==> src/rtl/ps2_mouse_decoder.sv <==
// PS/2 mouse front end: enables data reporting, then turns 3-byte movement
// packets into one-cycle sign-magnitude pointer updates in screen orientation.
module ps2_mouse_decoder #(
    parameter int FILTER_LENGTH  = 4,
    parameter int INHIBIT_CYCLES = 2500,
    parameter int TIMEOUT_CYCLES = 50000
) (
    input  logic       clock,
    input  logic       reset,
    input  logic       ps2_clock,
    input  logic       ps2_data,
    output logic       ps2_clock_drive,
    output logic       ps2_data_drive,
    output logic       streaming,
    output logic       pointer_ready,
    output logic [8:0] pointer_delta_x,
    output logic [8:0] pointer_delta_y,
    output logic       pointer_select
);

    localparam logic [7:0] ENABLE_CMD = 8'hF4;
    localparam logic       CMD_PARITY = ~^ENABLE_CMD;
    localparam int         IW = $clog2(INHIBIT_CYCLES + 1);
    localparam int         TW = $clog2(TIMEOUT_CYCLES + 1);

    typedef enum logic [2:0] {INHIBIT, SEND, ACKBIT, WAITACK, STREAM} state_t;

    state_t                          state;
    logic [1:0]                      raw_lines;
    logic [1:0][1:0]                 sync;
    logic [1:0][FILTER_LENGTH-1:0]   history;
    logic [1:0]                      filtered;
    logic                            clock_prev;
    logic                            fall;
    logic                            line_data;

    logic [TW-1:0]  timer;
    logic           timer_active;
    logic           timeout;

    logic [IW-1:0]  inhibit_count;
    logic [3:0]     send_index;
    logic [3:0]     bit_count;
    logic [9:0]     shift;
    logic [1:0]     byte_index;
    logic [7:4]     header;
    logic           header_left;
    logic [7:0]     b1;
    logic [7:0]     b2;
    logic           packet_pending;
    logic           prev_left;

    logic           frame_done;
    logic           frame_ok;
    logic [7:0]     rx_byte;
    logic [8:0]     x_conv;
    logic [8:0]     y_mag;
    logic [8:0]     y_conv;

    assign raw_lines = {ps2_data, ps2_clock};

    // Line 0 is the PS/2 clock, line 1 the data; a level is accepted only
    // after FILTER_LENGTH identical synchronised samples.
    always_ff @(posedge clock) begin
        if (reset) begin
            sync       <= '1;
            history    <= '1;
            filtered   <= 2'b11;
            clock_prev <= 1'b1;
        end else begin
            for (int i = 0; i < 2; i++) begin
                sync[i]    <= {sync[i][0], raw_lines[i]};
                history[i] <= {history[i][FILTER_LENGTH-2:0], sync[i][1]};
                if (&history[i])
                    filtered[i] <= 1'b1;
                else if (~|history[i])
                    filtered[i] <= 1'b0;
            end
            clock_prev <= filtered[0];
        end
    end

    assign fall      = clock_prev & ~filtered[0];
    assign line_data = filtered[1];

    always_comb begin
        timer_active = (state == SEND) || (state == ACKBIT) || (state == WAITACK) ||
                       ((state == STREAM) && ((bit_count != 4'd0) || (byte_index != 2'd0)));
    end

    assign timeout = timer_active && !fall && (timer == TW'(TIMEOUT_CYCLES - 1));

    always_ff @(posedge clock) begin
        if (reset || !timer_active || fall || timeout)
            timer <= '0;
        else
            timer <= timer + TW'(1);
    end

    // shift[0] holds the start bit, shift[8:1] the data, shift[9] parity;
    // the stop bit is the live data level on the eleventh edge.
    assign frame_done = fall && (bit_count == 4'd10);
    assign rx_byte    = shift[8:1];
    assign frame_ok   = ~shift[0] & (^shift[9:1]) & line_data;

    function automatic logic [8:0] sign_mag(input logic [8:0] raw, input logic overflow);
        logic [8:0] mag;
        mag = raw[8] ? (~raw + 9'd1) : raw;
        if (overflow || mag[8])
            return {raw[8], 8'hFF};
        return {raw[8], mag[7:0]};
    endfunction

    always_comb begin
        x_conv = sign_mag({header[4], b1}, header[6]);
        y_mag  = sign_mag({header[5], b2}, header[7]);
        y_conv = (y_mag[7:0] == 8'd0) ? 9'd0 : {~y_mag[8], y_mag[7:0]};
    end

    always_ff @(posedge clock) begin
        if (reset) begin
            state           <= INHIBIT;
            ps2_clock_drive <= 1'b0;
            ps2_data_drive  <= 1'b0;
            streaming       <= 1'b0;
            pointer_ready   <= 1'b0;
            pointer_delta_x <= '0;
            pointer_delta_y <= '0;
            pointer_select  <= 1'b0;
            inhibit_count   <= '0;
            send_index      <= '0;
            bit_count       <= '0;
            shift           <= '0;
            byte_index      <= '0;
            header          <= '0;
            header_left     <= 1'b0;
            b1              <= '0;
            b2              <= '0;
            packet_pending  <= 1'b0;
            prev_left       <= 1'b0;
        end else begin
            pointer_ready  <= 1'b0;
            pointer_select <= 1'b0;

            if (packet_pending) begin
                packet_pending  <= 1'b0;
                pointer_ready   <= 1'b1;
                pointer_delta_x <= x_conv;
                pointer_delta_y <= y_conv;
                pointer_select  <= header_left & ~prev_left;
                prev_left       <= header_left;
            end

            if (((state == WAITACK) || (state == STREAM)) && fall) begin
                if (bit_count == 4'd10) begin
                    bit_count <= 4'd0;
                end else begin
                    bit_count <= bit_count + 4'd1;
                    shift     <= {line_data, shift[9:1]};
                end
            end

            case (state)
                INHIBIT: begin
                    ps2_clock_drive <= 1'b1;
                    inhibit_count   <= inhibit_count + IW'(1);
                    bit_count       <= 4'd0;
                    byte_index      <= 2'd0;
                    send_index      <= 4'd0;
                    if (inhibit_count == IW'(INHIBIT_CYCLES - 1))
                        ps2_data_drive <= 1'b1;
                    if (inhibit_count == IW'(INHIBIT_CYCLES)) begin
                        ps2_clock_drive <= 1'b0;
                        inhibit_count   <= '0;
                        state           <= SEND;
                    end
                end

                // A 0 bit is sent by pulling the line, a 1 by releasing it.
                SEND: begin
                    if (timeout) begin
                        ps2_data_drive <= 1'b0;
                        state          <= INHIBIT;
                    end else if (fall) begin
                        send_index <= send_index + 4'd1;
                        if (send_index < 4'd8) begin
                            ps2_data_drive <= ~ENABLE_CMD[send_index[2:0]];
                        end else if (send_index == 4'd8) begin
                            ps2_data_drive <= ~CMD_PARITY;
                        end else begin
                            ps2_data_drive <= 1'b0;
                            state          <= ACKBIT;
                        end
                    end
                end

                ACKBIT: begin
                    if (timeout)
                        state <= INHIBIT;
                    else if (fall)
                        state <= line_data ? INHIBIT : WAITACK;
                end

                WAITACK: begin
                    if (timeout) begin
                        state <= INHIBIT;
                    end else if (frame_done) begin
                        if (frame_ok && (rx_byte == 8'hFA)) begin
                            state     <= STREAM;
                            streaming <= 1'b1;
                        end else begin
                            state <= INHIBIT;
                        end
                    end
                end

                // Header bytes must carry bit 3 set; anything else resyncs.
                STREAM: begin
                    if (timeout) begin
                        byte_index <= 2'd0;
                        bit_count  <= 4'd0;
                    end else if (frame_done) begin
                        if (!frame_ok) begin
                            byte_index <= 2'd0;
                        end else begin
                            case (byte_index)
                                2'd0: begin
                                    if (rx_byte[3]) begin
                                        header      <= rx_byte[7:4];
                                        header_left <= rx_byte[0];
                                        byte_index  <= 2'd1;
                                    end
                                end
                                2'd1: begin
                                    b1         <= rx_byte;
                                    byte_index <= 2'd2;
                                end
                                2'd2: begin
                                    b2             <= rx_byte;
                                    byte_index     <= 2'd0;
                                    packet_pending <= 1'b1;
                                end
                                default: byte_index <= 2'd0;
                            endcase
                        end
                    end
                end

                default: state <= INHIBIT;
            endcase
        end
    end

endmodule

==> config.mk <==
export PLATFORM = asap7
export DESIGN_NAME = ps2_mouse_decoder
export DESIGN_NICKNAME = d
export VERILOG_FILES = /design/src/rtl/ps2_mouse_decoder.sv
export SDC_FILE = /design/constraint.sdc
export NUM_CORES = 1
export LEC_CHECK = 0
export BUFFER_PORTS_ARGS = -buffer_cell BUFx2_ASAP7_75t_R
export CAP_MARGIN = 20
export CORE_MARGIN = 0.5
export CORE_UTILIZATION = 41
export CORNER = BC
export DETAILED_ROUTE_END_ITERATION = 12
export HOLD_SLACK_MARGIN = 15.0
export PLACE_DENSITY = 0.63
export SYNTH_ARGS = -nofsm -noshare
export SYNTH_HDL_FRONTEND = slang
export SYNTH_SLANG_ARGS = --single-unit
==> constraint.sdc <==
# times in ps, capacitances in fF
create_clock -name clock -period 350 [get_ports clock]
set_input_delay 70 -clock clock [delete_from_list [all_inputs] [get_ports clock]]
set_output_delay 70 -clock clock [all_outputs]
set_load 0.5 [all_outputs]
# Word level (Yosys, flattened, before mapping)
# Memories as Yosys holds them, arrays and structs flattened. A register that Yosys moved wholly into a read port is not among the register bits.
# Index checks and enable logic that the tools add are counted.
# Widths: inputs -> output; s select.
[classes]
add_sub_neg = 6
magnitude_cmp = 2
n_eq_ne = 23
n_mux = 47
bitwise = 17
reduce_logical = 43
[op_table]
columns = ["operator", "n"]
rows = [
  ["$mux 9", 7],
  ["$mux 3", 12],
  ["$eq 12x12->1 const B", 2],
  ["$mux 4", 5],
  ["$add 9x1->9 const B", 2],
  ["$ne 3x3->1 const B", 6],
  ["$not 9->9", 2],
  ["$add 16x1->16 const B", 1],
  ["$eq 16x16->1 const B", 1],
  ["$pmux 4 s2", 2],
  ["$pmux 3 s5", 1],
  ["$add 12x1->12 const B", 1],
  ["$mux 12", 1],
  ["$reduce_and 4->1", 3],
  ["$mux 1", 11],
  ["$not 1->1", 11],
  ["$logic_or 1x1->1", 10],
  ["$mux 2", 5],
  ["$reduce_and 5->1", 2],
  ["$reduce_and 3->1", 3],
  ["$reduce_xor 9->1", 1],
  ["$add 4x1->4 const B", 2],
  ["$eq 4x4->1 const B", 2],
  ["$eq 8x8->1 const B", 1],
  ["other kinds (25)", 44],
]
[totals]
register_bits = 112
romBits = 8
out_inout_bits = 23
elab_cells = 166
mem_count = 1
[mem_list]
columns = ["name", "depth", "width", "rd", "rd_clocked_by_memory_dff", "wr", "line_no", "text"]
rows = [
  ["(name not given)", 8, 1, 1, 1, 0, "187", "ps2_data_drive <= ~ENABLE_CMD[send_index[2:0]];"],
]

# Longest topological paths before layout
# Gate-level depths: netlist of run 1.
[logic_depth]
depth_word = 10
ltp_mapped = 9
ltp_nobuf = 7

# Worst setup path before layout of run 1
# OpenSTA, ideal clock, no wires.
[synth_path]
path_kind = "reg-to-reg"
start = "register timer[0]"
end = "register timer[15]"
setup_ps = 14.9
t_arrival_ps = 254.6
slack_ps = 80.5
stages_incl_launch_ff = 8
synth_period_minus_slack_ps = 269.5
path_cell_list = "DFFHQNx1 > OR4x2 > OR4x2 > OR5x1 > OR4x2 > OR2x2 > XOR2x2 > AND2x4"
[synth_between]
elab_chain_cells = 3
elab_cells_between_ends = 4
cone_classes = "add/sub: 1; eq/ne: 1; reduce/logical: 2"
[synth_lines]
columns = ["element", "line_no", "text"]
rows = [
  ["from (decl)", "37", "logic [TW-1:0] timer;"],
  ["from (signal assigned)", "97", "timer <= timer + TW'(1);"],
  ["parallel branches: the longest is 3 deep, another holds $add 16x1->16", "-", ""],
]
# Several ways; the timed one is not identified.
# A chain may end at the register's enable or synchronous reset.

# Worst setup path in the final report of run 1
# Same ends and word-level chain as after synthesis.

==> qor.yml, run 1 <==
route:
  wl_per_cell_um: 1.65
  final_antenna_net_count: 0
  drtIter0Drc: 162
  num_vias: 4808
  drc: 0
  routed_wl_mm: 1.20
  drtPass1Iterations: 5
  vias_per_cell: 6.61
clock_tree:
  cts.clk_slew.worst_paths_ps: 10
  htree_levels: 4
  cts_made_buffers: 17
  clockBufferDepth: 2
  postCtsHoldBufs: 0
  clock_sinks: 113
  cts_tree: "done"
  ctsResizeCount: 0
  cts_setup_buffers: 0
  clockRootBuffer: "BUFx4"
  clkLatencyLatePin_ps: 61
worst_setup_path:
  cp_max_fo: 5
  criticalPathCategory: "flip-flop to flip-flop"
  critPathMaxStageDelay_ps: 48
  cp_top_family: "simple AND/OR/NAND/NOR gates"
  crit_path_frequent_cell: "OR4x2"
  cp-start-kind: "flip-flop"
  end_kind: "flip-flop"
  slowest_stage: "DFFHQNx1"
  cp_cell_sequence: "OR4x2, OR4x2, OR5x1, OR4x2, OR2x2, XOR2x2, AND2x4"
  cp.buffers_inverters: 0
  arrival_ps: 326
  cp.required_ps: 402
floorplanning:
  rows: 50
  core_um2: 184
  ioPinCount: 27
  die_w_um: 14.8
  dieHeight_um: 14.8
  start_util: 0.420
  die_area_um2: 218
synth:
  synth_common_cells: "DFFHQNx1, INVx1, NAND2x1"
  synth_top_flop_cell: "DFFHQNx1"
  yosys.area.top_type_share: 0.425
  ys_types: 31
  netlist_area_um2: 77.5
  synth_area_per_cell_um2: 0.130
  synth_seq_cells: 113
  ys_seq_area_frac: 0.425
  synth_warnings: 1
  synth.area.top_cells: "DFFHQNx1, NAND2x1, OA211x2"
  async_flop_share: 0
  synthCells: 595
  synth_most_common_cell: "DFFHQNx1"
  synth_fp_nets: 599
  synth_top_cell_by_area: "DFFHQNx1"
grt:
  grtUsageTotal: 0.0731
  grt_pass1_vias: 4587
  grt-ovfl-total: 0
  grt_start_max_net_pins: 57
  grt_pass1_wl_mm: 2.05
timing:
  finClkSkew_ps: 3.72
  fmax_mhz: 3650
  slew_viol_final: 0
  report.final.setup_viol: 0
  final.min_clock_period_ps: 274
  rsz0062_at_grt: "false"
  slew_headroom: 0.642
  fin_crit_sh: 0.783
  worstMarginPinSlew_ps: 114
  finalHoldViolCount: 0
  fin_worst_hold_slack_ps: 23.6
  setup_tns_ps: 0
pwr:
  p_sw_frac: 0.197
  p_seq_frac: 0.402
  powerDensity_nw_per_um2: 14200
  intPower_uw: 993
  comb_power_share: 0.015
  vdd_drop_max_v: 0.00472
  clkPwrFrac: 0.583
  p_sw_uw: 244
  power.leakage_uw: 0.0578
layout:
  finalNetCount: 618
  final_layout_size_suffix_gt1_frac: 0.293
  areaGrowthSynthToFinish_pct: 12.2
  antenna_cells: 0
hold_path:
  holdCritPathClass: "input port to flip-flop"
placed_design:
  routabilityCongestion: 0.548
  port-buffer-count: 26
  dpl.hpwl_um: 849
status:
  run_status: "completed"
flow_run:
  drv_cap: 0
-- final timing paths --
path / startpoint / end / slack, ps / cells past startpoint
worst min register to register: sync[0] / sync[1] / 28 / 1
worst max-delay path: timer[0] / timer[15] / 76 / 7
worst min-delay path: ps2_data / sync[2] / 24 / 2
worst max register to register: timer[0] / timer[15] / 76 / 7
-- layout make-up --
class / count / area, µm²
Fill cell: 892 / 97.5
Timing Repair Buffer: 28 / 2.13
Sequential cell: 113 / 33.0
Clock buffer: 26 / 5.92
Inverter: 88 / 3.85
Tap cell: 100 / 2.92
Multi-Input combinational cell: 366 / 38.7
Clock inverter: 6 / 0.554
-- placed cells by master, fill, tap and decap left out, types with 18 or more instances in the layout --
master,count
AND3x1,41
AO21x1,29
BUFx2,27
DFFHQNx1,113
INVx1,88
NAND2x1,63
NOR2x1,29
OA211x2,36
OA21x2,18
OR3x1,19
XNOR2x2,24
-- state kept, by name, indices dropped and copies added, names as in the netlist, 2 cells and up, named ones only --
signal           flops
b1                   8
b2                   8
bit_count            4
byte_index           2
filtered             2
header               4
history              8
inhibit_count       12
pointer_delta_x      9
pointer_delta_y      9
send_index           4
shift               10
state                3
sync                 4
timer               16
-- logic make-up after synthesis --
group,synth area share
DFF,0.425
buffers and inverters,0.0764
and+or+nand+nor,0.253
xor gates and xnor gates,0.0600
AOI/OAI and AO/OA,0.185
-- power by group through the flow --
stage / Clock [µW] / Combinational [µW] / Sequential [µW]
detailed placement: 0 / 18.4 / 512
CTS: 729 / 18.5 / 497
global placement: 0 / 18.2 / 512
floorplan: 0 / 18.1 / 511
global route: 745 / 19.4 / 497
finish: 722 / 18.4 / 497
-- through the flow --
| stage | instance area (µm²) | utilization | worst slack [ps] | cells | total power, µW |
|---|---|---|---|---|---|
| after floorplan | 77.5 | - | 80.5 | 595 | 529 |
| after global placement | 80.5 | 0.436 | 76.4 | 695 | 530 |
| after detailed placement | 80.5 | 0.436 | 72.6 | 695 | 530 |
| after CTS | 87.0 | 0.472 | 75.8 | 727 | 1240 |
| after global routing | 87.0 | 0.472 | 70.1 | 727 | 1260 |
| final | 87.0 | 0.472 | 75.9 | 727 | 1240 |
-- layer usage --
| layer | vias to the layer above | wire, µm | GRT usage | part of all wire |
|---|---|---|---|---|
| M7 | - | 0 | 0 | 0 |
| M6 | 0 | 0 | 0 | 0 |
| M5 | 0 | 27 | 0.0254 | 0.023 |
| M4 | 35 | 74 | 0.0236 | 0.062 |
| M3 | 155 | 590 | 0.145 | 0.49 |
| M2 | 2574 | 504 | 0.163 | 0.42 |
| M1 | 2044 | - | - | - |
(Power assumes the default switching activity.)
==> run 2, diff against run 1 <==
- clock period: 350 -> 265 ps (I/O delays scaled with it)
==> run 2 against run 1 <==
- non-clock buffer count rose by 20
- largest power group unchanged
- register-to-register slack got worse by 61 ps
- final area rose by 1.2%
- via count increased by 2.9%
- die area unchanged
- utilization grew 0.56 points
==> qor.yml, run 2 (synthesized netlist as in run 1, its figures left out) <==
status:
  run_status: "completed"  # unchanged
worst_setup_path:
  crit_path_start: "timer[3]"  # was timer[0]
  critPathMaxStageDelay_ps: 44  # was 48 ps
  worstReg2RegStart: "timer[3]"  # was timer[0]
  cp_cell_sequence: "OR4x2, OR4x2, OR5x1, OR4x2, OR2x2, XOR2x2, AND2x4"  # unchanged
  crit_path_frequent_cell: "OR4x2"  # unchanged
  cp.required_ps: 316  # was 402 ps
  cp-start-kind: "flip-flop"  # unchanged
  cp.buffers_inverters: 0  # unchanged
  cp_top_family: "simple AND/OR/NAND/NOR gates"  # unchanged
  cp_max_fo: 4  # was 5
  end_kind: "flip-flop"  # unchanged
  slowest_stage: "DFFHQNx1"  # unchanged
  arrival_ps: 301  # was 326 ps
  criticalPathCategory: "flip-flop to flip-flop"  # unchanged
route:
  wl_per_cell_um: 1.63  # was 1.65 µm
  vias_per_cell: 6.62  # was 6.61
  final_antenna_net_count: 0  # unchanged
  drc: 0  # unchanged
  drtIter0Drc: 168  # was 162
  num_vias: 4947  # was 4,808
  drtPass1Iterations: 3  # was 5
  routed_wl_mm: 1.22  # was 1.20 mm
pwr:
  p_seq_frac: 0.423  # was 0.402
  intPower_uw: 1250  # was 993 µW
  powerDensity_nw_per_um2: 17600  # was 14,200 nW/µm²
  power.leakage_uw: 0.0594  # was 0.0578 µW
  comb_power_share: 0.018  # was 0.015
  p_sw_uw: 300  # was 244 µW
  vdd_drop_max_v: 0.00491  # was 0.00472 V
  clkPwrFrac: 0.560  # was 0.583
  p_sw_frac: 0.193  # was 0.197
floorplanning:
  dieHeight_um: 14.8  # unchanged
  core_um2: 184  # unchanged
  die_area_um2: 218  # unchanged
  rows: 50  # unchanged
  start_util: 0.420  # unchanged
  die_w_um: 14.8  # unchanged
  ioPinCount: 27  # unchanged
timing:
  slew_headroom: 0.763  # was 0.642
  fmax_mhz: 4000  # was 3650 MHz
  rsz0062_at_grt: "false"  # unchanged
  fin_crit_sh: 0.943  # was 0.783
  setup_tns_ps: 0  # unchanged
  final.min_clock_period_ps: 250  # was 274 ps
  finalHoldViolCount: 0  # unchanged
  finClkSkew_ps: 4.37  # was 3.72 ps
  report.final.setup_viol: 0  # unchanged
  slew_viol_final: 0  # unchanged
  worstMarginPinSlew_ps: 75.9  # was 114 ps
clock_tree:
  clock_sinks: 113  # unchanged
  cts_made_buffers: 17  # unchanged
  clkLatencyLatePin_ps: 61  # about the same
  clockBufferDepth: 2  # unchanged
  cts.clk_slew.worst_paths_ps: 10  # about the same
  htree_levels: 4  # unchanged
  cts_tree: "done"  # unchanged
  clockRootBuffer: "BUFx4"  # unchanged
layout:
  largest_reg_flops: 16  # unchanged
  stdcell_count: 747  # was 727
  final_common_cell: "DFFHQNx1"  # unchanged
  areaGrowthSynthToFinish_pct: 13.5  # was 12.2%
  final_layout_size_suffix_gt1_frac: 0.315  # was 0.293
  antenna_cells: 0  # unchanged
  finalNetCount: 638  # was 618
  regMostFlops: "timer"  # unchanged
  final_cell_mix: "DFFHQNx1, INVx1, NAND2x1, AND3x1, OA211x2"  # unchanged
  top_regs: "timer: 16 flops, inhibit_count: 12 flops, shift: 10 flops"  # unchanged
grt:
  grt_pass1_wl_mm: 2.07  # was 2.05 mm
  grt-ovfl-total: 0  # unchanged
  grt_pass1_vias: 4771  # was 4,587
  grt_start_max_net_pins: 39  # was 57
  grtUsageTotal: 0.0740  # was 0.0731
hold_path:
  holdCritPathClass: "input port to flip-flop"  # unchanged
  hold_start: "ps2_data"  # unchanged
placed_design:
  port-buffer-count: 26  # unchanged
  dpl.hpwl_um: 878  # was 849 µm
  placedCellCount: 711  # was 695
  routabilityCongestion: 0.527  # was 0.548
flow_run:
  drv_cap: 0  # unchanged
## run 2: what timing repair did
item / CTS / global route
setup buffers: 0 / 0
hold endpoints to repair: 3 / 1
resized for setup: 0 / 0
hold buffers: 3 / 1
## run 2: per-stage QoR
| stage | hold WS, ps | power [µW] | utilization | worst slack [ps] | instance area [µm²] |
|---|---|---|---|---|---|
| 6_report | 18.2 | 1550 | 0.477 | 15.1 | 88.0 |
| 4_1_cts | 16.1 | 1560 | 0.477 | 16.4 | 87.9 |
| 3_5_place_dp | 30.8 | 702 | 0.444 | 14.2 | 81.8 |
| 3_3_place_gp | 30.7 | 701 | 0.444 | 15.9 | 81.8 |
| 2_1_floorplan | 30.4 | 699 | - | 1.37 | 77.5 |
| 5_1_grt | 16.1 | 1590 | 0.477 | 11.0 | 88.0 |
## run 2: power groups by stage
| stage | sequential (µW) | clock (µW) | combinational, µW |
|---|---|---|---|
| after floorplan | 675 | 0 | 23.9 |
| after global placement | 675 | 0 | 25.9 |
| after detailed placement | 675 | 0 | 26.3 |
| after CTS | 657 | 877 | 27.3 |
| after global routing | 656 | 901 | 29.0 |
| final | 656 | 869 | 27.3 |
## run 2: layout make-up
type	instances	area, µm²
Multi-Input combinational cell	366	38.7
Clock buffer	27	5.51
Timing Repair Buffer	48	3.76
Tap cell	100	2.92
Inverter	88	3.85
Sequential cell	113	33.0
Fill cell	926	96.4
Clock inverter	5	0.365
## run 2: worst paths after layout
path,endpoint,slack [ps],cells after the start
setup / recovery,timer[15],15,7
hold / removal,sync[2],18,3
setup reg to reg,timer[15],15,7
hold reg to reg,history[4],31,1
## run 2: metal layers
layer  track usage  wire length (µm)  vias up  share of wire
M1               -                 -     2084              -
M2           0.163               517     2675           0.42
M3           0.150               603      156           0.49
M4          0.0212                71       32          0.058
M5          0.0264                28        0          0.023
M6               0                 0        0              0
M7               0                 0        -              0
## run 2: worst register-to-register path, delay by kind of cell (launching register included)
kind	cells	stage delay, ps
flip-flops	1	44
AND/OR/NAND/NOR	6	171
XOR/XNOR	1	25
==> run 3, diff against run 2 <==
- PLACE_DENSITY: 0.63 -> default
- PLACE_DENSITY_LB_ADDON: default -> 0.25
==> run 3 against run 2 <==
- via count shrank 1.0%
- utilization down 0.25 points
- final cell count is 0.27% lower
- routed wire length decreased by 0.57%
- fmax grew 0.54%
- critical path depth stayed put
- sequential power hardly changed
- clock power decreased by 5.6%
- final area decreased by 0.53%
==> qor.yml, run 3 (synthesized netlist as in run 1, its figures left out) <==
status:
  run_status: "completed"  # unchanged
layout:
  antenna_cells: 0  # unchanged
  final_cell_mix: "DFFHQNx1, INVx1, NAND2x1, AND3x1, OA211x2"  # unchanged
  areaGrowthSynthToFinish_pct: 12.9  # was 13.5%
  finalNetCount: 636  # was 638
  fin_area_um2: 87.5  # was 88.0 µm²
  multi_input_area_um2: 38.7  # unchanged
  regMostFlops: "timer"  # unchanged
  fillers: 926  # unchanged
  final_layout_size_suffix_gt1_frac: 0.313  # was 0.315
  final_common_cell: "DFFHQNx1"  # unchanged
  top_regs: "timer: 16 flops, inhibit_count: 12 flops, shift: 10 flops"  # unchanged
  largest_reg_flops: 16  # unchanged
  seq_area_um2: 33.0  # unchanged
timing:
  worstMarginPinSlew_ps: 73.9  # was 75.9 ps
  setup_tns_ps: 0  # unchanged
  report.final.setup_viol: 0  # unchanged
  fin_crit_sh: 0.938  # was 0.943
  finClkSkew_ps: 3.07  # was 4.37 ps
  slew_viol_final: 0  # unchanged
  finalHoldViolCount: 0  # unchanged
  final.min_clock_period_ps: 249  # was 250 ps
  rsz0062_at_grt: "false"  # unchanged
  slew_headroom: 0.769  # was 0.763
  fmax_mhz: 4020  # was 4000 MHz
worst_setup_path:
  cp.required_ps: 315  # was 316 ps
  end_kind: "flip-flop"  # unchanged
  cp_cell_sequence: "OR4x2, OR4x2, OR5x1, OR4x2, OR2x2, XOR2x2, AND2x4"  # unchanged
  cp-start-kind: "flip-flop"  # unchanged
  slowest_stage: "DFFHQNx1"  # unchanged
  cp_top_family: "simple AND/OR/NAND/NOR gates"  # unchanged
  ff2ff_setup_slack_ps: 16  # was 15 ps
  arrival_ps: 299  # was 301 ps
  critPathMaxStageDelay_ps: 44  # about the same
  cp.buffers_inverters: 0  # unchanged
  crit_path_frequent_cell: "OR4x2"  # unchanged
  criticalPathCategory: "flip-flop to flip-flop"  # unchanged
  worstReg2RegStart: "timer[3]"  # unchanged
  timing.rr.end: "timer[15]"  # unchanged
  cp_max_fo: 4  # unchanged
  cp.depth: 7  # unchanged
  r2r_cells: 7  # unchanged
grt:
  grt-ovfl-total: 0  # unchanged
  grtUsageTotal: 0.0735  # was 0.0740
  grt_pass1_vias: 4709  # was 4,771
  grt_start_max_net_pins: 34  # was 39
  grt_pass1_wl_mm: 2.05  # was 2.07 mm
clock_tree:
  clock_sinks: 113  # unchanged
  clkLatencyLatePin_ps: 60  # was 61 ps
  clockBufferDepth: 2  # unchanged
  cts.clk_slew.worst_paths_ps: 10  # about the same
  cts_tree: "done"  # unchanged
  htree_levels: 4  # unchanged
  clockRootBuffer: "BUFx4"  # unchanged
  cts_setup_buffers: 0  # unchanged
  cts_made_buffers: 17  # unchanged
pwr:
  powerDensity_nw_per_um2: 17200  # was 17,600 nW/µm²
  power.leakage_uw: 0.0590  # was 0.0594 µW
  vdd_drop_max_v: 0.00583  # was 0.00491 V
floorplanning:
  start_util: 0.420  # unchanged
  dieHeight_um: 14.8  # unchanged
  core_um2: 184  # unchanged
  rows: 50  # unchanged
  ioPinCount: 27  # unchanged
  die_area_um2: 218  # unchanged
  die_w_um: 14.8  # unchanged
placed_design:
  routabilityCongestion: 0.531  # was 0.527
  port-buffer-count: 26  # unchanged
  place_area_um2: 81.8  # unchanged
  dpl.hpwl_um: 891  # was 878 µm
route:
  drtIter0Drc: 151  # was 168
  drtPass1Iterations: 4  # was 3
  vias_per_cell: 6.57  # was 6.62
  final_antenna_net_count: 0  # unchanged
  num_vias: 4897  # was 4,947
  routed_wl_mm: 1.21  # was 1.22 mm
  drc: 0  # unchanged
  wl_per_cell_um: 1.63  # about the same
hold_path:
  holdCritPathClass: "input port to flip-flop"  # unchanged
  holdPathEnd: "send_index[1]"  # was sync[2]
  whs_path_depth: 2  # was 3
  hold_start: "reset"  # was ps2_data
flow_run:
  drv_cap: 0  # unchanged
## run 3: worst max-delay path by stage
stage	startpoint	to	slack, ps
2_1_floorplan	timer[0]	timer[15]	1
3_3_place_gp	timer[3]	timer[15]	16
3_5_place_dp	timer[3]	timer[15]	14
4_1_cts	timer[3]	timer[15]	16
5_1_grt	timer[3]	timer[15]	12
6_report	timer[3]	timer[15]	16
## run 3: where the power goes
part | leakage [µW] | internal (µW) | total, µW | switching [µW]
Sequential | 0.0181 | 651 | 656 | 5.33
Combinational | 0.0358 | 11.3 | 26.7 | 15.4
Clock | 0.00510 | 541 | 820 | 279
Total | 0.0590 | 1200 | 1500 | 300
## run 3: stage by stage
stage	worst slack (ps)	instances	total power, µW	util	hold WS (ps)
after detailed placement	14.0	711	702	0.444	30.9
after CTS	16.3	745	1520	0.475	15.3
final	16.4	745	1500	0.475	18.1
after global placement	15.9	711	701	0.444	30.7
after floorplan	1.37	595	699	-	30.4
after global routing	11.6	745	1540	0.475	15.0
## run 3: cell type report
cell class / instances / share of cell area
Clock buffer: 27 / 0.0590
Multi-Input combinational cell: 366 / 0.442
Timing Repair Buffer: 46 / 0.0413
Sequential cell: 113 / 0.376
Inverter: 88 / 0.0440
Tap cell: 100 / 0.0333
Clock inverter: 5 / 0.00450
## run 3: repair_timing
action / CTS / global route
hold buffers: 2 / 0
hold endpoints to repair: 2 / 0
gates resized for setup: 0 / 0
setup endpoints to repair: 0 / 0
## run 3: layer usage
metal  global-route usage  vias to the layer above  routed length, µm
M1                      -                     2080                  -
M2                  0.164                     2629                515
M3                  0.149                      163                612
M4                 0.0217                       25                 65
M5                 0.0226                        0                 22
M6                      0                        0                  0
M7                      0                        -                  0
